### config.mk
export PLATFORM = ihp-sg13g2
export DESIGN_NAME = if_stage
export DESIGN_NICKNAME = d
export VERILOG_FILES = /design/src/rtl/if_stage_pkg.sv /design/src/rtl/if_stage_pend.sv /design/src/rtl/if_stage.sv
export SDC_FILE = /design/constraint.sdc
export NUM_CORES = 1
export LEC_CHECK = 0
export ABC_AREA = 1
export BUFFER_PORTS_ARGS = -buffer_cell sg13g2_buf_2
export CAP_MARGIN = 20
export CORE_UTILIZATION = 30
export DETAILED_ROUTE_END_ITERATION = 8
export GPL_ROUTABILITY_DRIVEN = 0
export PLACE_DENSITY = 0.49
export SLEW_MARGIN = 25
export SYNTH_ARGS = -nofsm -noshare
export SYNTH_HDL_FRONTEND = slang
export SYNTH_SLANG_ARGS = --single-unit
### constraint.sdc
create_clock -name clk -period 6.95 [get_ports clk]
set_input_delay 0.3475 -clock clk [delete_from_list [all_inputs] [get_ports clk]]
set_output_delay 0.3475 -clock clk [all_outputs]
set_load 0.03 [all_outputs]
### src/rtl/if_stage_pkg.sv
// if_stage_pkg: shared definitions for the instruction-fetch stage.
//   - INSTR_W         : instruction / address width (only 32 is supported)
//   - IF_NOP_INSTR    : bubble instruction (addi x0,x0,0)
//   - IF_RESET_PC     : default first fetch address after reset
//   - fetch_state_e   : fetch FSM state encoding
//   - align_word()    : clears the two byte-offset bits of an address
package if_stage_pkg;

  localparam int unsigned INSTR_W      = 32;
  localparam logic [31:0] IF_NOP_INSTR = 32'h0000_0013;
  localparam logic [31:0] IF_RESET_PC  = 32'h0000_0000;

  typedef enum logic [1:0] {
    S_IDLE = 2'd0,
    S_REQ  = 2'd1,
    S_WAIT = 2'd2,
    S_DROP = 2'd3
  } fetch_state_e;

  function automatic logic [31:0] align_word(input logic [31:0] addr);
    return {addr[31:2], 2'b00};
  endfunction

endpackage

### src/rtl/if_stage_pend.sv
// if_pend_buf: one-entry holding register for a fetched instruction that
// arrived while the IF/ID register was occupied and stalled.
// Ports:
//   clk, rst_n          : clock, asynchronous active-low reset
//   load_i              : capture instr_i/pc_i and mark the entry valid
//   drain_i             : entry has been moved to IF/ID, mark it empty
//   clear_i             : squash the entry (flush)
//   instr_i, pc_i       : instruction and its PC to capture
//   instr_o, pc_o       : held instruction and PC
//   valid_o             : entry holds a real instruction
module if_pend_buf
  import if_stage_pkg::*;
(
  input  logic               clk,
  input  logic               rst_n,
  input  logic               load_i,
  input  logic               drain_i,
  input  logic               clear_i,
  input  logic [INSTR_W-1:0] instr_i,
  input  logic [INSTR_W-1:0] pc_i,
  output logic [INSTR_W-1:0] instr_o,
  output logic [INSTR_W-1:0] pc_o,
  output logic               valid_o
);

  // Clear and drain both empty the entry; they win over a load, which the
  // fetch stage never issues in the same cycle anyway.
  always_ff @(posedge clk or negedge rst_n) begin
    if (!rst_n) begin
      valid_o <= 1'b0;
      instr_o <= '0;
      pc_o    <= '0;
    end else if (clear_i || drain_i) begin
      valid_o <= 1'b0;
    end else if (load_i) begin
      valid_o <= 1'b1;
      instr_o <= instr_i;
      pc_o    <= pc_i;
    end
  end

endmodule

### src/rtl/if_stage.sv
// if_stage: instruction-fetch stage. Holds the PC, fetches one instruction
// at a time over a req/gnt/rvalid memory interface (at most one request in
// flight) and produces the IF/ID register consumed by decode.
// Ports:
//   clk, rst_n                 : clock, asynchronous active-low reset
//   stall_i, flush_i           : hazard unit hold / squash of IF/ID
//   redirect_i, redirect_pc_i  : taken branch or jump target from EX
//   imem_req_o, imem_addr_o    : fetch request and word-aligned address
//   imem_gnt_i                 : request accepted this cycle
//   imem_rvalid_i, imem_rdata_i: response (no back-pressure)
//   ID_instr_o, ID_pc_o        : IF/ID instruction and its PC
//   ID_valid_o                 : IF/ID holds a real instruction
// Optional feature (macro IF_PERF_CNT_EN): adds perf_fetch_cnt_o and
// perf_bubble_cnt_o, free-running 32-bit event counters.
// DATA_WIDTH must be 32.
module if_stage
  import if_stage_pkg::*;
#(
  parameter int unsigned DATA_WIDTH = 32,
  parameter logic [31:0] RESET_PC   = IF_RESET_PC,
  parameter logic [31:0] NOP_INSTR  = IF_NOP_INSTR
) (
  input  logic                  clk,
  input  logic                  rst_n,
  input  logic                  stall_i,
  input  logic                  flush_i,
  input  logic                  redirect_i,
  input  logic [DATA_WIDTH-1:0] redirect_pc_i,
  output logic                  imem_req_o,
  output logic [DATA_WIDTH-1:0] imem_addr_o,
  input  logic                  imem_gnt_i,
  input  logic                  imem_rvalid_i,
  input  logic [DATA_WIDTH-1:0] imem_rdata_i,
  output logic [DATA_WIDTH-1:0] ID_instr_o,
  output logic [DATA_WIDTH-1:0] ID_pc_o,
  output logic                  ID_valid_o
`ifdef IF_PERF_CNT_EN
  ,
  output logic [31:0]           perf_fetch_cnt_o,
  output logic [31:0]           perf_bubble_cnt_o
`endif
);

  fetch_state_e          state;
  logic [DATA_WIDTH-1:0] pc;
  logic [DATA_WIDTH-1:0] req_pc;

  logic                  pend_valid;
  logic [DATA_WIDTH-1:0] pend_instr;
  logic [DATA_WIDTH-1:0] pend_pc;

  logic fetch_fire;
  logic deliver;
  logic slot_free;
  logic pend_load;
  logic pend_drain;

  // No new request while a parked instruction waits; this bounds the
  // stage to two buffered instructions (IF/ID plus pend).
  assign imem_req_o  = (state == S_REQ) && !pend_valid;
  assign imem_addr_o = pc;
  assign fetch_fire  = imem_req_o && imem_gnt_i;

  // A response counts only in S_WAIT and only if no redirect arrives with it.
  assign deliver    = (state == S_WAIT) && imem_rvalid_i && !redirect_i;
  assign slot_free  = !ID_valid_o || !stall_i;
  assign pend_load  = deliver && !slot_free && !flush_i;
  assign pend_drain = pend_valid && !stall_i;

  // Fetch FSM. A redirect is applied after the case so its target overrides
  // the pc+4 increment of a same-cycle grant. In S_DROP a response that
  // coincides with a redirect still retires the stale request, so the FSM
  // returns to S_REQ rather than waiting for a response that never comes.
  always_ff @(posedge clk or negedge rst_n) begin
    if (!rst_n) begin
      state  <= S_IDLE;
      pc     <= align_word(RESET_PC);
      req_pc <= '0;
    end else begin
      case (state)
        S_IDLE: state <= S_REQ;
        S_REQ: begin
          if (fetch_fire) begin
            req_pc <= pc;
            pc     <= pc + 32'd4;
            state  <= redirect_i ? S_DROP : S_WAIT;
          end
        end
        S_WAIT: begin
          if (imem_rvalid_i)   state <= S_REQ;
          else if (redirect_i) state <= S_DROP;
        end
        S_DROP: begin
          if (imem_rvalid_i) state <= S_REQ;
        end
        default: state <= S_IDLE;
      endcase
      if (redirect_i) pc <= align_word(redirect_pc_i);
    end
  end

  // IF/ID register. Flush beats everything; a parked instruction is older
  // than anything arriving now, so it drains first; otherwise an idle,
  // unstalled cycle loads a bubble while keeping the last PC.
  always_ff @(posedge clk or negedge rst_n) begin
    if (!rst_n) begin
      ID_valid_o <= 1'b0;
      ID_instr_o <= NOP_INSTR;
      ID_pc_o    <= '0;
    end else if (flush_i) begin
      ID_valid_o <= 1'b0;
      ID_instr_o <= NOP_INSTR;
    end else if (pend_drain) begin
      ID_valid_o <= 1'b1;
      ID_instr_o <= pend_instr;
      ID_pc_o    <= pend_pc;
    end else if (deliver && slot_free) begin
      ID_valid_o <= 1'b1;
      ID_instr_o <= imem_rdata_i;
      ID_pc_o    <= req_pc;
    end else if (!stall_i) begin
      ID_valid_o <= 1'b0;
      ID_instr_o <= NOP_INSTR;
    end
  end

  if_pend_buf u_pend (
    .clk     (clk),
    .rst_n   (rst_n),
    .load_i  (pend_load),
    .drain_i (pend_drain),
    .clear_i (flush_i),
    .instr_i (imem_rdata_i),
    .pc_i    (req_pc),
    .instr_o (pend_instr),
    .pc_o    (pend_pc),
    .valid_o (pend_valid)
  );

`ifdef IF_PERF_CNT_EN
  logic fetch_evt;
  logic bubble_evt;

  // Bubble events mirror the flush and idle-bubble branches of IF/ID.
  assign fetch_evt  = deliver && !flush_i;
  assign bubble_evt = flush_i || (!stall_i && !pend_valid && !deliver);

  always_ff @(posedge clk or negedge rst_n) begin
    if (!rst_n) begin
      perf_fetch_cnt_o  <= '0;
      perf_bubble_cnt_o <= '0;
    end else begin
      if (fetch_evt)  perf_fetch_cnt_o  <= perf_fetch_cnt_o + 32'd1;
      if (bubble_evt) perf_bubble_cnt_o <= perf_bubble_cnt_o + 32'd1;
    end
  end
`endif

endmodule

==> results.txt, run 1 <==
pre-CTS setup slack - 3.92 ns
Die X - 261 um
Slew @ Worst Pin - 0.403 ns
post-synth top area share - 0.602
antenna-violating nets left - 0
FP Rows - 59
pwr/cell area - 166 nW/um2
Initial Util - 0.305
I/O Buffers - 162
vias - 6,845
# nets final - 1,274
Max IR drop VDD - 3.40 mV
gate count of the mapped netlist - 939
DRT Pass-1 Iters - 4
CTS buffer count - 49
Primary FF master, synth - dfrbpq_1
Area contributors post-synth - dfrbpq_1 (60%), o21ai_1 (10%), nand2_1 (7.6%)
register bit total from synthesis - 188
mapped cell area - 15,300 um2
max-fanout violation count - 1
relative slew slack - 0.839
Final min period - 2.99 ns
CP Max Fanout - 6
WL/cell - 25.8 um
CP arrival - 3.24 ns
post-synth top area cell - dfrbpq_1
Post-synth top cells - dfrbpq_1 (188), o21ai_1 (173), nand2_1 (160)
leakage power - 2070 nW
final instance area - 18,700 um2
Hold Path Class - input pin to flop
Post-CTS Hold Fix Bufs - 0
Post-CTS Setup Repair Bufs - 0
Critical Path Start Type - flop
synthesized area per cell - 16.3 um2
Final HPWL DP - 24.1 mm
core area - 50,200 um2
fin cells - 1,205
Root Driver - buf_8
initial DRC count - 215
Final TNS setup - 0 ns
YS warnings - 1
Seq/Total Area, Yosys - 0.602
tap cells - 0
CP Class - flop to flop
vias in the first global route - 7,405
Worst Path Required - 7.20 ns
worst-skew pair later-pin latency - 0.37 ns
H-tree depth - 5
Fin Clk Skew - 0.00612 ns
count leader, synth - dfrbpq_1
crit path capture type - flop
placed insts - 1,152
CTS tree - done
first-pass GRT wire length - 48.2 mm
via/cell ratio - 5.68
Slew Viols, Final - 0
RSZ-0062 raised after global routing - false
antenna violations before repair - 0
Distinct cells, synth - 19
status - finished with violations
failing checks - max-fanout violations
final hold viol count - 0
worst hold stages - 3
gr ovfl total - 0
R2R Path Start - imem_addr_o[2]$_DFFE_PN0P_
Fin Hold WS - 0.144 ns
reg-to-reg setup timing slack - 3.96 ns
period utilization - 0.430
ratio of cells with drive above 1 in the final layout - 0.180
GRT Overall Usage - 0.0605
IO Pins - 169
Area growth syn-to-layout - 22.0%
CTS sink count - 188
Worst R2R End - imem_addr_o[28]$_DFFE_PN0P_
Die ar. - 68,000 um2
DP Area - 17,100 um2
PostCTS Resize Cnt - 0
Die Height - 261 um
final worst setup slack - 3.96 ns
Final Setup Violations - 0
# Max-Cap Violations - 0
Fmax achieved - 335 MHz
total wire length - 31.1 mm
largest net degree at the start of global routing - 17
reg2reg path depth - 14
antenna diode instance count - 0
min-delay src - redirect_pc_i[3]
Hold Path Sink - imem_addr_o[3]$_DFFE_PN0P_
clock-pin slew on the worst setup and hold paths - 0.03 ns
DRC - 0
clock buffer depth - 3
## routing by layer
metal	up-vias	GRT usage	wire length (um)
Metal5	-	0	0
Metal4	0	0	83
Metal3	18	0.113	16000
Metal2	3083	0.130	15100
Metal1	3744	-	-
## worst max-delay path by stage
stage                          startpoint                           to  slack [ns]
5_1_grt        imem_addr_o[2]$_DFFE_PN0P_  imem_addr_o[28]$_DFFE_PN0P_        3.50
3_5_place_dp   imem_addr_o[2]$_DFFE_PN0P_  imem_addr_o[28]$_DFFE_PN0P_        3.92
6_report       imem_addr_o[2]$_DFFE_PN0P_  imem_addr_o[28]$_DFFE_PN0P_        3.96
4_1_cts        imem_addr_o[2]$_DFFE_PN0P_  imem_addr_o[28]$_DFFE_PN0P_        3.88
3_3_place_gp   imem_addr_o[2]$_DFFE_PN0P_  imem_addr_o[31]$_DFFE_PN0P_        3.97
2_1_floorplan  imem_addr_o[2]$_DFFE_PN0P_  imem_addr_o[31]$_DFFE_PN0P_        4.42
## report_power, final
group | internal, mW | switching (mW) | total, mW
Clock | 0.685 | 0.343 | 1.03
Sequential | 1.63 | 0.0560 | 1.69
Combinational | 0.129 | 0.248 | 0.378
## layout make-up
class                      instances  area, um2
clock buffer                      49       1500
clock inverter                     4       21.8
fill                            3254      31600
inverter                          98        533
multi-input combinational        590       5090
sequential                       188       9210
tie                                4       29.0
timing repair buffer             272       2270
## through the flow
| step | util | total power [mW] |
|---|---|---|
| after floorplan | - | 1.92 |
| after global placement | 0.341 | 2.09 |
| after detailed placement | 0.341 | 2.09 |
| after CTS | 0.372 | 3.13 |
| after global routing | 0.372 | 3.23 |
| final | 0.372 | 3.10 |
## placed cells by master (no fill, tap or decap), types with 2 or more instances in the layout
cell      instances
dfrbpq_1        188
o21ai_1         173
buf_2           162
nand2_1         160
buf_1           110
inv_1           102
nor2_1           77
a21oi_1          73
nand2b_1         35
buf_8            33
a22oi_1          26
nand3_1          18
buf_16           16
xnor2_1          11
nand4_1           7
nor3_2            5
tielo             4
nor3_1            2
## worst max-delay path: stages, from the launching register on
cell,delay (ns)
dfrbpq_1,0.25
nand3_1,0.23
nor3_2,0.18
nand4_1,0.25
nor3_2,0.18
nand4_1,0.28
nor3_2,0.21
nand4_1,0.30
nor3_2,0.20
nand4_1,0.29
nor3_2,0.22
nand2_1,0.11
nand2_1,0.05
nand3_1,0.08
nand2_1,0.04
## cell families after synthesis
kind of cell | synth area share
AO/OA/AOI/OAI | 0.164
XOR/XNOR | 0.0114
buffers and inverters | 0.0648
flip-flops | 0.602
other | 0.000475
AND/OR/NAND/NOR | 0.157
## state kept, by name, summed over array words and instances (netlist names)
signal	flops
ID_valid_o	1
ID_pc_o	30
ID_instr_o	32
state	2
u_pend.pc_o	30
req_pc	30
u_pend.instr_o	32
imem_addr_o	30
u_pend.valid_o	1
Power figures use the tool's default switching activity.
==> inputs of run 2 (changes only) <==
==> constraint.sdc (replaced) <==
create_clock -name clk -period 3 [get_ports clk]
set_input_delay 0.15 -clock clk [delete_from_list [all_inputs] [get_ports clk]]
set_output_delay 0.15 -clock clk [all_outputs]
set_load 0.03 [all_outputs]
==> results.txt, run 2 (same netlist as run 1, synthesis figures left out) <==
Switching Share - 0.209 (about the same)
pwr/cell area - 366 nW/um2 (was 166 nW/um2)
Final Setup Violations - 0 (unchanged)
leakage power - 2030 nW (was 2070 nW)
Slew Viols, Final - 0 (unchanged)
vias in the first global route - 7,551 (was 7,405)
clock-pin slew on the worst setup and hold paths - 0.03 ns (about the same)
top routing layer in use - Metal4 (unchanged)
# Max-Cap Violations - 0 (unchanged)
Final min period - 2.63 ns (was 2.99 ns)
failing checks - max-fanout violations (unchanged)
Slew @ Worst Pin - 0.433 ns (was 0.403 ns)
antenna diode instance count - 0 (unchanged)
worst-skew pair later-pin latency - 0.37 ns (about the same)
initial DRC count - 248 (was 215)
H-tree depth - 5 (unchanged)
fin cells - 1,270 (was 1,205)
Hold Path Class - input pin to flop (unchanged)
PostCTS Resize Cnt - 0 (unchanged)
CTS buffer count - 49 (unchanged)
core area - 50,200 um2 (unchanged)
Fmax achieved - 380 MHz (was 335 MHz)
period utilization - 0.878 (was 0.430)
Post-CTS Hold Fix Bufs - 63 (was 0)
# nets final - 1,339 (was 1,274)
RSZ-0062 raised after global routing - false (unchanged)
CP arrival - 2.89 ns (was 3.24 ns)
relative slew slack - 0.827 (was 0.839)
Clock power frac - 0.329 (was 0.333)
Fin Clk Skew - 0.00416 ns (was 0.00612 ns)
crit path capture type - flop (unchanged)
ratio of cells with drive above 1 in the final layout - 0.172 (was 0.180)
Final TNS setup - 0 ns (unchanged)
Final HPWL DP - 24.5 mm (was 24.1 mm)
combinational fraction of design power - 0.128 (was 0.122)
first-pass GRT wire length - 49.9 mm (was 48.2 mm)
DRC - 0 (unchanged)
Die Height - 261 um (unchanged)
# fillers - 3,155 (was 3,254)
IO Pins - 169 (unchanged)
max-fanout violation count - 1 (unchanged)
Net Switching - 1.51 mW (was 0.647 mW)
CP Class - flop to flop (unchanged)
vias - 7,057 (was 6,845)
antenna violations before repair - 0 (unchanged)
CTS sink count - 188 (unchanged)
status - finished with violations (unchanged)
most common cell after layout, fill and taps aside - dfrbpq_1 (unchanged)
I/O Buffers - 162 (unchanged)
Critical Path Start Type - flop (unchanged)
commonest non-fill, non-tap cells in the layout - dfrbpq_1 (188), o21ai_1 (173), buf_2 (163) (was dfrbpq_1 (188), o21ai_1 (173), buf_2 (162))
antenna-violating nets left - 0 (unchanged)
placed insts - 1,154 (was 1,152)
WL/cell - 25.4 um (was 25.8 um)
cell internal pwr - 5.71 mW (was 2.45 mW)
Max IR drop VDD - 4.07 mV (was 3.40 mV)
via/cell ratio - 5.56 (was 5.68)
Post-CTS Setup Repair Bufs - 0 (unchanged)
largest registers - ID_instr_o x32, u_pend.instr_o x32 (unchanged)
largest net degree at the start of global routing - 17 (unchanged)
FP Rows - 59 (unchanged)
Initial Util - 0.305 (unchanged)
total wire length - 32.2 mm (was 31.1 mm)
wire length on Metal2 - 16.2 mm (was 15.1 mm)
fin util - 0.392 (was 0.372)
Root Driver - buf_8 (unchanged)
tap cells - 0 (unchanged)
Die ar. - 68,000 um2 (unchanged)
WL Metal4 - 144 um (was 83 um)
CTS tree - done (unchanged)
Area growth syn-to-layout - 28.8% (was 22.0%)
Die X - 261 um (unchanged)
DRT Pass-1 Iters - 4 (unchanged)
gr ovfl total - 0 (unchanged)
final hold viol count - 0 (unchanged)
Worst Path Required - 3.26 ns (was 7.20 ns)
CP Max Fanout - 6 (unchanged)
GRT Overall Usage - 0.0623 (was 0.0605)
clock buffer depth - 3 (unchanged)
sequential share of power - 0.542 (was 0.545)
wire length on Metal3 - 15.9 mm (was 16.0 mm)
## run 2: changes by cell type in the layout (fill, tap and decap cells not counted)
cell / delta
buf_1: +1
buf_2: +1
dlygate4sd3_1: +63
## run 2: final timing paths
| check | startpoint | to | slack, ns | cells past startpoint |
|---|---|---|---|---|
| max reg2reg | imem_addr_o[2]$_DFFE_PN0P_ | imem_addr_o[29]$_DFFE_PN0P_ | 0.37 | 14 |
| min reg2reg | ID_pc_o[18]$_DFFE_PN0P_ | ID_pc_o[18]$_DFFE_PN0P_ | 0.29 | 2 |
| min in group asynchronous | rst_n | imem_addr_o[13]$_DFFE_PN0P_ | 0.21 | 2 |
| max | imem_addr_o[2]$_DFFE_PN0P_ | imem_addr_o[29]$_DFFE_PN0P_ | 0.37 | 14 |
| max in group asynchronous | rst_n | u_pend.pc_o[2]$_DFFE_PN0P_ | 2.02 | 5 |
| min | flush_i | u_pend.valid_o$_DFFE_PN0P_ | 0.03 | 4 |
## run 2: cell type report
class                   count  area [um2]  share of cell area
tie cells                   4        29.0             0.00147
repair buffers            337        3310               0.168
clock inverters             4        21.8             0.00111
inverters                  98         533              0.0271
clock buffers              49        1500              0.0764
flip-flops and latches    188        9210               0.468
multi-input cells         590        5090               0.258
## run 2: metal layers
layer,track usage,vias up
Metal2,0.140,3153
Metal3,0.112,25
Metal1,-,3879
Metal4,0,0
Metal5,0,-
## run 2: power by group through the flow
stage	registers, mW	logic, mW	clock network, mW
after floorplan	4.08	0.374	0
after global placement	3.95	0.892	0
after detailed placement	3.95	0.889	0
after CTS	3.92	0.943	2.43
after global routing	3.95	1.03	2.54
final	3.91	0.926	2.38
## run 2: worst max-delay path: stages (launching register included)
cell,delay (ns)
dfrbpq_1,0.24
nand3_1,0.22
nor3_2,0.19
nand4_1,0.24
nor3_2,0.18
nand4_1,0.20
nor3_2,0.15
nand4_1,0.17
nor3_2,0.17
nand4_1,0.27
nor3_2,0.22
nand2_1,0.11
nand2_1,0.05
nand3_1,0.07
nand2_1,0.04
## run 2: metrics by stage
stage	worst slack [ns]	hold slack (ns)	instance area, um2	power [mW]
after floorplan	0.466	0.247	15300	4.45
after global placement	0.420	0.278	17100	4.84
after detailed placement	0.367	0.282	17100	4.84
after CTS	0.353	0.00214	19700	7.29
after global routing	0.111	0.00861	19700	7.51
final	0.367	0.0280	19700	7.22
